`src/rtl/mips_pkg.sv`:
```
// Shared definitions for the MIPS core: ALU op codes and register-index constants.
package mips_pkg;

    localparam int unsigned REG_ADDR_WIDTH = 5;
    localparam logic [REG_ADDR_WIDTH-1:0] ZERO_REG = '0;

    // Shift operations are the codes with bit 3 set.
    typedef enum logic [3:0] {
        AluAdd = 4'h0,
        AluSub = 4'h1,
        AluAnd = 4'h2,
        AluOr  = 4'h3,
        AluXor = 4'h4,
        AluLui = 4'h5,
        AluSll = 4'h8,
        AluSrl = 4'h9,
        AluSra = 4'hA
    } alu_op_e;

endpackage

```
`src/rtl/forward_mux.sv`:
```
// Per-operand forwarding select: EX/MEM beats MEM/WB beats the captured register value.
module forward_mux
    import mips_pkg::*;
#(
    parameter int unsigned DataWidth    = 32,
    parameter int unsigned RegAddrWidth = REG_ADDR_WIDTH
) (
    input  logic [RegAddrWidth-1:0] src_i,
    input  logic [DataWidth-1:0]    reg_data_i,
    input  logic                    ex_mem_reg_write_i,
    input  logic                    ex_mem_mem_read_i,
    input  logic [RegAddrWidth-1:0] ex_mem_rd_i,
    input  logic [DataWidth-1:0]    ex_mem_result_i,
    input  logic                    mem_wb_reg_write_i,
    input  logic [RegAddrWidth-1:0] mem_wb_rd_i,
    input  logic [DataWidth-1:0]    mem_wb_data_i,
    output logic [DataWidth-1:0]    fwd_data_o
);

    logic src_nonzero;
    assign src_nonzero = (src_i != RegAddrWidth'(ZERO_REG));

    // A load in EX/MEM has no data yet; the hazard logic stalls instead.
    always_comb begin
        fwd_data_o = reg_data_i;
        if (ex_mem_reg_write_i && !ex_mem_mem_read_i && (ex_mem_rd_i == src_i) && src_nonzero) begin
            fwd_data_o = ex_mem_result_i;
        end else if (mem_wb_reg_write_i && (mem_wb_rd_i == src_i) && src_nonzero) begin
            fwd_data_o = mem_wb_data_i;
        end
    end

endmodule

```
`src/rtl/id_ex_stage.sv`:
```
// ID/EX pipeline register: captures decoded operands, resolves forwarding and load-use stalls,
// and presents ALU operands plus downstream control behind a valid/ready handshake.
module id_ex_stage
    import mips_pkg::*;
#(
    parameter int unsigned DataWidth    = 32,
    parameter int unsigned RegAddrWidth = REG_ADDR_WIDTH
) (
    input  logic                    Clock,
    input  logic                    Reset_n,
    input  logic                    InValid,
    output logic                    InReady,
    input  logic                    Flush,
    input  logic [DataWidth-1:0]    RsData,
    input  logic [DataWidth-1:0]    RtData,
    input  logic [RegAddrWidth-1:0] Rs,
    input  logic [RegAddrWidth-1:0] Rt,
    input  logic [RegAddrWidth-1:0] Rd,
    input  logic [15:0]             Imm16,
    input  logic [4:0]              Shamt,
    input  logic [3:0]              InALUControl,
    input  logic                    ALUSrcImm,
    input  logic                    SignExt,
    input  logic                    IsShift,
    input  logic                    InRegWrite,
    input  logic                    InMemRead,
    input  logic                    InMemWrite,
    input  logic                    ExMemRegWrite,
    input  logic                    ExMemMemRead,
    input  logic [RegAddrWidth-1:0] ExMemRd,
    input  logic [DataWidth-1:0]    ExMemResult,
    input  logic                    MemWbRegWrite,
    input  logic [RegAddrWidth-1:0] MemWbRd,
    input  logic [DataWidth-1:0]    MemWbData,
    output logic                    OutValid,
    input  logic                    OutReady,
    output logic [DataWidth-1:0]    ALUX,
    output logic [DataWidth-1:0]    ALUY,
    output logic [3:0]              ALUControl,
    output logic [DataWidth-1:0]    StoreData,
    output logic [RegAddrWidth-1:0] Dest,
    output logic                    RegWrite,
    output logic                    MemRead,
    output logic                    MemWrite
);

    logic                    valid_q, valid_d;
    logic [DataWidth-1:0]    rs_data_q, rt_data_q;
    logic [RegAddrWidth-1:0] rs_q, rt_q, rd_q;
    logic [15:0]             imm_q;
    logic [4:0]              shamt_q;
    logic [3:0]              alu_ctrl_q;
    logic                    alu_src_imm_q, sign_ext_q, is_shift_q;
    logic                    reg_write_q, mem_read_q, mem_write_q;

    logic                    hazard, accept, load, out_valid;
    logic [DataWidth-1:0]    fwd_rs, fwd_rt, imm_ext;

    assign hazard = valid_q && ExMemRegWrite && ExMemMemRead
                 && (ExMemRd != RegAddrWidth'(ZERO_REG))
                 && ((ExMemRd == rs_q) || (ExMemRd == rt_q));

    assign out_valid = valid_q && !hazard;
    assign InReady   = !valid_q || (OutReady && !hazard);
    assign accept    = InValid && InReady;
    assign load      = accept && !Flush;

    always_comb begin
        valid_d = valid_q;
        if (Flush) begin
            valid_d = 1'b0;
        end else if (accept) begin
            valid_d = 1'b1;
        end else if (out_valid && OutReady) begin
            valid_d = 1'b0;
        end
    end

    always_ff @(posedge Clock or negedge Reset_n) begin
        if (!Reset_n) begin
            valid_q <= 1'b0;
        end else begin
            valid_q <= valid_d;
        end
    end

    always_ff @(posedge Clock or negedge Reset_n) begin
        if (!Reset_n) begin
            rs_data_q     <= '0;
            rt_data_q     <= '0;
            rs_q          <= '0;
            rt_q          <= '0;
            rd_q          <= '0;
            imm_q         <= '0;
            shamt_q       <= '0;
            alu_ctrl_q    <= AluAdd;
            alu_src_imm_q <= 1'b0;
            sign_ext_q    <= 1'b0;
            is_shift_q    <= 1'b0;
            reg_write_q   <= 1'b0;
            mem_read_q    <= 1'b0;
            mem_write_q   <= 1'b0;
        end else if (load) begin
            rs_data_q     <= RsData;
            rt_data_q     <= RtData;
            rs_q          <= Rs;
            rt_q          <= Rt;
            rd_q          <= Rd;
            imm_q         <= Imm16;
            shamt_q       <= Shamt;
            alu_ctrl_q    <= InALUControl;
            alu_src_imm_q <= ALUSrcImm;
            sign_ext_q    <= SignExt;
            is_shift_q    <= IsShift;
            reg_write_q   <= InRegWrite;
            mem_read_q    <= InMemRead;
            mem_write_q   <= InMemWrite;
        end
    end

    forward_mux #(
        .DataWidth   (DataWidth),
        .RegAddrWidth(RegAddrWidth)
    ) u_fwd_rs (
        .src_i             (rs_q),
        .reg_data_i        (rs_data_q),
        .ex_mem_reg_write_i(ExMemRegWrite),
        .ex_mem_mem_read_i (ExMemMemRead),
        .ex_mem_rd_i       (ExMemRd),
        .ex_mem_result_i   (ExMemResult),
        .mem_wb_reg_write_i(MemWbRegWrite),
        .mem_wb_rd_i       (MemWbRd),
        .mem_wb_data_i     (MemWbData),
        .fwd_data_o        (fwd_rs)
    );

    forward_mux #(
        .DataWidth   (DataWidth),
        .RegAddrWidth(RegAddrWidth)
    ) u_fwd_rt (
        .src_i             (rt_q),
        .reg_data_i        (rt_data_q),
        .ex_mem_reg_write_i(ExMemRegWrite),
        .ex_mem_mem_read_i (ExMemMemRead),
        .ex_mem_rd_i       (ExMemRd),
        .ex_mem_result_i   (ExMemResult),
        .mem_wb_reg_write_i(MemWbRegWrite),
        .mem_wb_rd_i       (MemWbRd),
        .mem_wb_data_i     (MemWbData),
        .fwd_data_o        (fwd_rt)
    );

    assign imm_ext = {{(DataWidth-16){sign_ext_q & imm_q[15]}}, imm_q};

    // Shift amount is presented in the shamt field position, bits [10:6].
    assign ALUX = is_shift_q ? {{(DataWidth-11){1'b0}}, shamt_q, 6'b0} : fwd_rs;
    assign ALUY = alu_src_imm_q ? imm_ext : fwd_rt;

    assign OutValid   = out_valid;
    assign ALUControl = alu_ctrl_q;
    assign StoreData  = fwd_rt;
    assign Dest       = rd_q;
    assign RegWrite   = reg_write_q && out_valid;
    assign MemRead    = mem_read_q && out_valid;
    assign MemWrite   = mem_write_q && out_valid;

endmodule
```
`config.mk`:
```
export PLATFORM = asap7
export DESIGN_NAME = id_ex_stage
export DESIGN_NICKNAME = d
export VERILOG_FILES = /design/src/rtl/mips_pkg.sv /design/src/rtl/forward_mux.sv /design/src/rtl/id_ex_stage.sv
export SDC_FILE = /design/constraint.sdc
export NUM_CORES = 1
export LEC_CHECK = 0
export ABC_AREA = 1
export BUFFER_PORTS_ARGS = -buffer_cell BUFx4_ASAP7_75t_R
export CORE_ASPECT_RATIO = 1.5
export CORE_MARGIN = 1
export CORE_UTILIZATION = 48
export CORNER = BC
export DETAILED_ROUTE_END_ITERATION = 10
export GPL_TIMING_DRIVEN = 1
export PLACE_DENSITY_LB_ADDON = 0.12
export SYNTH_ARGS = -nofsm -noshare
export SYNTH_HDL_FRONTEND = slang
export SYNTH_SLANG_ARGS = --single-unit
```
`constraint.sdc`:
```
# times in ps, capacitances in fF
create_clock -name Clock -period 250 [get_ports Clock]
set_input_delay 50 -clock Clock [delete_from_list [all_inputs] [get_ports Clock]]
set_output_delay 50 -clock Clock [all_outputs]
set_load 5 [all_outputs]
```
# Word level (Yosys, flattened, before mapping)
# Cells that the tools add are included.
# classes
n_eq_ne,4
n_mux,9
bitwise,1
reduce_logical,31
# op_table
cell,n
$mux 32,6
$logic_and 1x1->1,21
$eq 5x5->1,4
$reduce_bool 5->1,3
$logic_not 1->1,4
$mux 1,3
$reduce_bool 3->1,1
$logic_or 1x1->1,2
$and 1x1->1,1
# totals
register_bits,111

# Logic depth before layout (Yosys ltp)
# Gate-level depths: netlist (run 1).
# depth
depth_word,10
mapped_depth,10
depth_no_buf,9

# Cells and area by module
# From an unflattened synthesis (run 1), not the netlist that was laid out.
# unflattened
cells_unflattened,1318
area_unflattened_um2,173.531
# by_module_without_submodules
mod,n_inst,cells_each,area_per_inst_um2,seq_area_each_um2
id_ex_stage,1,740,109.904,42.078
forward_mux,2,289,31.814,0.000

# Worst setup path after synthesis (run 1)
# No wires, ideal clock.
# synth_timing
kind,register to output
from,register rs_q[2]
to,output ALUX[11]
arrival_time_ps,208.8
path_slack_ps,-8.8
stages_incl_launch_ff,10
path_buffers,2
path_cell_list,DFFASRHQNx1 -> XNOR2x2 -> NOR2x2 -> INVx1 -> NOR2x1 -> AND2x2 -> BUFx3 -> INVx2 -> BUFx4f -> AOI21x1
# synth_via
elab_chain_cells,6
word_cells_on_any_way,10
cone_classes,eq/ne (2); mux (3); reduce/logical (5)
# synth_rtl
item,line,text
"start, declared",id_ex_stage.sv:49,"logic [RegAddrWidth-1:0] rs_q, rt_q, rd_q;"
"start signal, assigned",id_ex_stage.sv:106,rs_q <= Rs;
$eq 5x5->1,forward_mux.sv:28,end else if (mem_wb_reg_write_i && (mem_wb_rd_i == src_i) && src_nonzero) begin
$logic_and 1x1->1 (2 in a row),forward_mux.sv:28,
$mux 32,forward_mux.sv:28,
$mux 32 *,forward_mux.sv:26,if (ex_mem_reg_write_i && !ex_mem_mem_read_i && (ex_mem_rd_i == src_i) && src_nonzero) begin
$mux 32 *,id_ex_stage.sv:156,"assign ALUX = is_shift_q ? {{(DataWidth-11){1'b0}}, shamt_q, 6'b0} : fwd_rs;"
"end, declared",id_ex_stage.sv:37,"output logic [DataWidth-1:0] ALUX,"
# Every way passes the cells marked *; elsewhere a longest branch is shown, timed or not.

# Final worst setup path (run 1)
# layout_timing
from,register rt_q[3]
to,output ALUY[26]
# layout_via
elab_chain_cells,6
word_cells_on_any_way,10
cone_classes,eq/ne (2); mux (3); reduce/logical (5)
# layout_rtl
item,line,text
"start, declared",id_ex_stage.sv:49,
"start signal, assigned",id_ex_stage.sv:107,rt_q <= Rt;
$eq 5x5->1,forward_mux.sv:28,
$logic_and 1x1->1 (2 in a row),forward_mux.sv:28,
$mux 32,forward_mux.sv:28,
$mux 32 *,forward_mux.sv:26,
$mux 32 *,id_ex_stage.sv:157,assign ALUY = alu_src_imm_q ? imm_ext : fwd_rt;
"end, declared",id_ex_stage.sv:38,"output logic [DataWidth-1:0] ALUY,"
# Marks and branches as above.

==> qor.yml, run 1 <==
final_layout:
  final_cell_mix: "213 x BUFx4, 185 x INVx1, 172 x NAND2x1"
  n_antenna_cell: 0
  finalNonFillerCells: 1805
  drive_above_1_share: 0.385
  mostFrequentLayoutCell: "BUFx4"
  syn2layout_area_growth_pct: 48.6
  n_fill_cell: 1583
  nNetsFinal: 1836
clocking:
  cts-root-buf: "BUFx4"
  cts_max_level: 3
  cts_sinks: 111
  cts_tree: "built"
  cts_made_buffers: 9
  clk_latency_ps: 55
  cts.path.max_buffers: 2
  path_clk_slew_ps: 29
timing:
  layout_setup_ws_ps: -83.9
  finalClockSkew_ps: 4.90
  slew_headroom: 0.482
  fmax_mhz: 2990
  period_share: 1.34
  tightest_slew_ps: 166
  period_minus_slack_ps: 334
  finalSetupViolCount: 210
  report.final.slew_viol_count: 0
  hold_viol: 0
  rsz0062_at_grt: "yes"
critical_path:
  slowest_stage: "DFFASRHQNx1"
  slowest_delay_ps: 51
  cp_max_fo: 5
  crit_top_cell: "BUFx6f"
  cp.arrival_ps: 284
  end_kind: "output pin"
  crit_type: "reg2out"
  crit_chain: "BUFx3 -> XOR2x2 -> NAND2x2 -> NOR2x2 -> BUFx6f -> BUFx6f -> BUFx12f -> NAND3x1 -> NAND2x1 -> AOI21x1 -> OAI21x1 -> BUFx6f"
  startpoint: "rt_q[3]"
  cp-start-kind: "register"
  cp.required_ps: 200
  r2r_start: "rt_q[3]"
power_and_ir_drop:
  cellPowerDensity_mw_per_mm2: 14000
  power_mw: 3.01
  p_leak_nw: 143
  irDropWorstVdd_mv: 4.88
logic_synthesis:
  yosysUniqueCellTypes: 28
  synth_top_area_frac: 0.291
  seq_area_frac_synth: 0.291
  syn_inst: 1137
  synth-seq-cells: 111
  avgSynthCellArea_um2: 0.127
  syn_area_um2: 145
  netlist_top_cells_area: "DFFASRHQNx1 29%, NAND3x1 16%, NAND2x1 13%"
  yosysWarnings: 1
  post-synth-top-area-cell: "DFFASRHQNx1"
placement:
  io_buffer_count: 301
  dp_hpwl_mm: 3.32
  dpl.cell_count: 1735
  post-place-ws_ps: -34.6
  routabilityCongestion: 0.613
drt:
  wl_mm: 4.26
  drc: 0
  dr.pass1.iters: 4
  via_per_inst: 6.50
  wl_per_cell_um: 2.36
  ant_nets: 0
  drt_iter0_markers: 221
  via_count: 11700
min_path:
  hold_class: "in2reg"
  hold_start: "Imm16[9]"
run_status:
  status: "finished, violations left"
  violations: "setup timing"
grt:
  grt_start_max_net_pins: 49
  grt_overflow: 0
  grt_use_total: 0.135
  grt_pass1_vias: 11200
  grt_pass1_wl_mm: 6.29
floorplan:
  coreArea_um2: 298
  die_width_um: 16.2
  dieArea_um2: 377
  io_pins: 302
  die_h_um: 23.3
  start_util: 0.486
  placementRows: 78
flow_run:
  maxCapViolations: 0
## synth_stat cells, drive strengths merged
library cell	instances
NAND3	146
NOR3	5
NAND2	221
BUF	85
AOI211	5
OR3	1
DFFASRHQN	111
AOI21	76
XOR2	8
AND2	6
OA21	29
OR2	3
AO21	33
INV	192
NOR2	64
XNOR2	12
AND3	5
TIEHI	1
OAI21	134
## cell families (layout without fill, tap and decap cells)
| family | count (synthesis) | count (layout) | synth area share |
|---|---|---|---|
| and+or+nand+nor | 451 | 451 | 0.352 |
| DFF | 111 | 111 | 0.291 |
| AOI/OAI and AO/OA | 277 | 277 | 0.216 |
| buffers and inverters | 277 | 679 | 0.119 |
| xor gates and xnor gates | 20 | 20 | 0.0226 |
| other | 1 | 111 | 0.000302 |
## cell type report
type                    count  area [um^2]  share of cell area
clock buffers              10         1.09             0.00508
well taps                 156         4.55              0.0211
tie cells                 111         4.86              0.0226
multi-input cells         748         90.8               0.422
repair buffers            471         61.7               0.287
flip-flops and latches    111         42.1               0.196
clock inverters             6         1.55             0.00718
inverters                 192         8.56              0.0398
## through the flow
stage               hold slack (ps)   util  setup TNS (ps)  cell area, um^2
finish                         10.6  0.722           -8327              215
detailed placement             45.2  0.636           -3063              189
floorplan                      33.1      -           -10.8              150
global placement               45.3  0.636           -2930              189
CTS                            1.08  0.692           -7636              206
global route                   4.94  0.722          -10328              215
## per-layer routing
layer	global-route usage	vias to the layer above	wire length (um)
M3	0.300	684	2260
M6	0	4	0
M5	0.0448	4	214
M2	0.268	6429	1400
M1	-	4465	-
M4	0.0441	143	386
M7	0	-	0
## critical path: cells and delay by family, from the launching register on
family	cells	cell delay, ps
DFF	1	51
xor gates and xnor gates	1	25
AOI/OAI and AO/OA	2	25
buffers and inverters	5	80
and+or+nand+nor	4	43
## flip-flops by register name (all words and copies together) (netlist names)
name	count
valid_q	1
rt_data_q	32
rs_data_q	32
rt_q	5
Dest	5
reg_write_q	1
mem_write_q	1
rs_q	5
mem_read_q	1
sign_ext_q	1
is_shift_q	1
alu_src_imm_q	1
ALUControl	4
shamt_q	5
imm_q	16
## path summary, 6_finish.rpt
| path | end | slack (ps) | depth (start not counted) |
|---|---|---|---|
| worst max register to register | imm_q[10] | -15 | 13 |
| max in group asynchronous | rs_data_q[30] | 162 | 3 |
| worst min register to register | imm_q[3] | 46 | 3 |
| worst min-delay path | imm_q[9] | 11 | 3 |
| min in group asynchronous | Dest[3] | 14 | 2 |
| worst max-delay path | ALUY[26] | -84 | 12 |
## what timing repair did
item | 4_1_cts | 5_1_grt
cloned | 14 | 8
hold buffers | 0 | 1
pin swaps | 55 | 64
endpoints found under the setup margin | 113 | 212
setup buffers | 26 | 13
endpoints found under the hold margin | 0 | 1
gates resized for setup | 306 | 124
## power breakdown
part	switching [mW]	internal, mW
registers	0.0509	0.670
clock network	0.269	0.130
logic	1.01	0.879
Note: power is estimated with default switching activity, not from simulation.
==> inputs of run 2 (changes only) <==
Settings changed: BUFFER_PORTS_ARGS -buffer_cell BUFx4_ASAP7_75t_R to -buffer_cell BUFx2_ASAP7_75t_R.
==> run 2 against run 1 <==
  * Clock-buffer cell count did not move
  * The run still ends with setup timing unresolved
  * Critical path depth decreased by 2
  * Largest cell class unchanged
  * Clock skew decreased by 1.0 ps
  * Sequential power is 0.8% higher
  * Flip-flop and latch count is the same
  * First-iteration DRC count fell by 21%
  * Via count fell by 1.5%
  * Combinational power shrank 15%
  * Maximum frequency up 0.75%
  * Final area decreased by 9.6%
==> qor.yml, run 2 (synthesized netlist as in run 1, its figures left out) <==
drt:
  via_per_inst: 6.49
  via_count: 11600
  drt_iter0_markers: 174
  wl_m4_um: 362
  wl_per_cell_um: 2.28
  wl_m3_mm: 2.16
  drc: 0
  dr.pass1.iters: 4
  ant_nets: 0
  m2_length_mm: 1.36
  wl_mm: 4.05
clocking:
  cts_tree: "built"
  cts_max_level: 3
  cts_sinks: 111
  path_clk_slew_ps: 26
  cts.path.max_buffers: 2
  cts_made_buffers: 9
  cts-root-buf: "BUFx4"
  clk_latency_ps: 53
floorplan:
  die_width_um: 16.2
  start_util: 0.486
  dieArea_um2: 377
  coreArea_um2: 298
  die_h_um: 23.3
  placementRows: 78
  io_pins: 302
placement:
  dp_hpwl_mm: 3.23
  routabilityCongestion: 0.596
  io_buffer_count: 301
critical_path:
  reg2reg_to: "ALUControl[0]"
  crit_family: "simple AND/OR/NAND/NOR gates"
  crit_type: "reg2out"
  cp-start-kind: "register"
  end_kind: "output pin"
  rr_worst_depth: 12
  slowest_stage: "DFFASRHQNx1"
  cp.required_ps: 200
  crit_chain: "NAND3x1 -> NOR2x1 -> NOR2x1 -> NAND2x2 -> BUFx6f -> BUFx12f -> BUFx6f -> AOI21x1 -> OAI21x1 -> BUFx3"
  cp.arrival_ps: 281
  slowest_delay_ps: 61
  r2r_start: "rs_q[4]"
  crit_buf_inv: 4
  r2r_slack_ps: -16
  cp_max_fo: 7
power_and_ir_drop:
  power_mw: 2.69
  irDropWorstVdd_mv: 4.69
  cellPowerDensity_mw_per_mm2: 13800
  p_leak_nw: 118
min_path:
  hold_end: "imm_q[11]"
  hold_start: "Imm16[11]"
  hold_class: "in2reg"
  whs_path_depth: 3
grt:
  grt_use_total: 0.129
  grt_pass1_vias: 11000
  grt_start_max_net_pins: 51
  grt_overflow: 0
  grt_pass1_wl_mm: 6.08
final_layout:
  n_antenna_cell: 0
  largestRegisters: "rs_data_q: 32 flops, rt_data_q: 32 flops, imm_q: 16 flops"
  nNetsFinal: 1812
  final_cell_mix: "205 x NAND2x1, 204 x BUFx2, 186 x INVx1"
  n_fill_cell: 1656
  syn2layout_area_growth_pct: 34.3
  mostFrequentLayoutCell: "NAND2x1"
  drive_above_1_share: 0.343
timing:
  slew_headroom: 0.492
  period_minus_slack_ps: 331
  hold_viol: 0
  finalClockSkew_ps: 3.87
  period_share: 1.33
  finalSetupViolCount: 210
  tightest_slew_ps: 163
  layout_setup_ws_ps: -81.4
  rsz0062_at_grt: "yes"
  hold_ws_ps: 8.82
  fmax_mhz: 3020
  report.final.slew_viol_count: 0
run_status:
  status: "finished, violations left"
  violations: "setup timing"
flow_run:
  maxCapViolations: 0
-- run 2: cell types whose count changed in the layout (fill, tap and decap cells not counted), sizes merged --
cell     previous run  this run
BUF               481       457
CKINVDC             4         2
INV               194       196
-- run 2: worst max-delay path by stage --
| stage | start | to | slack, ps | depth (start not counted) |
|---|---|---|---|---|
| after floorplan | rt_q[4] | StoreData[22] | -0.5 | 9 |
| after global placement | ExMemRd[0] | ALUY[29] | -28 | 11 |
| after detailed placement | ExMemRd[2] | ALUY[25] | -31 | 11 |
| after CTS | rt_q[3] | ALUY[11] | -84 | 10 |
| after global routing | rt_q[4] | ALUY[24] | -92 | 11 |
| final | rt_q[3] | ALUY[22] | -81 | 10 |
-- run 2: power by group --
part	internal, mW	switching (mW)
combinational	0.653	0.942
clock	0.113	0.254
sequential	0.670	0.0567
-- run 2: through the flow --
stage	setup TNS (ps)	util	instance area [um^2]	cells	setup WS [ps]
final	-8397	0.653	194	1781	-81.4
after global routing	-10110	0.653	194	1781	-92.2
after CTS	-7622	0.634	189	1763	-83.9
after detailed placement	-2483	0.605	180	1727	-30.5
after global placement	-2264	0.605	180	1727	-27.9
after floorplan	-10.8	-	150	1247	-0.461
-- run 2: routing by layer --
metal	vias up	GRT usage	part of all wire
M1	4421	-	-
M2	6307	0.262	0.34
M3	694	0.291	0.53
M4	125	0.0350	0.089
M5	4	0.0377	0.041
M6	2	0	0
M7	-	0	0
-- run 2: area by class of cell --
class                           count  area [um^2]  share of cell area
Multi-Input combinational cell    748         87.2               0.448
Tap cell                          156         4.55              0.0234
Timing Repair Buffer              447         45.2               0.232
Inverter                          192         8.56              0.0440
Sequential cell                   111         42.1               0.216
Tie cell                          111         4.86              0.0250
Clock buffer                       10        0.991             0.00510
Clock inverter                      6         1.04             0.00532
-- run 2: worst register-to-register path, stage by stage, from the launching register on --
cell	delay [ps]
DFFASRHQNx1	58
BUFx3	22
XOR2x2	25
NAND3x1	8
NOR2x1	11
BUFx3	15
OAI21x1	14
BUFx3	19
NAND2x2	17
BUFx12f	21
BUFx12f	24
OAI21x1	11
NAND2x1	9
-- run 2: timing repair --
| action | 4_1_cts | 5_1_grt |
|---|---|---|
| hold buffers | 0 | 1 |
| cloned | 13 | 7 |
| hold endpoints to repair | 0 | 1 |
| resized for setup | 174 | 70 |
| pin swaps | 35 | 162 |
| setup buffers | 9 | 11 |
| endpoints found under the setup margin | 101 | 210 |
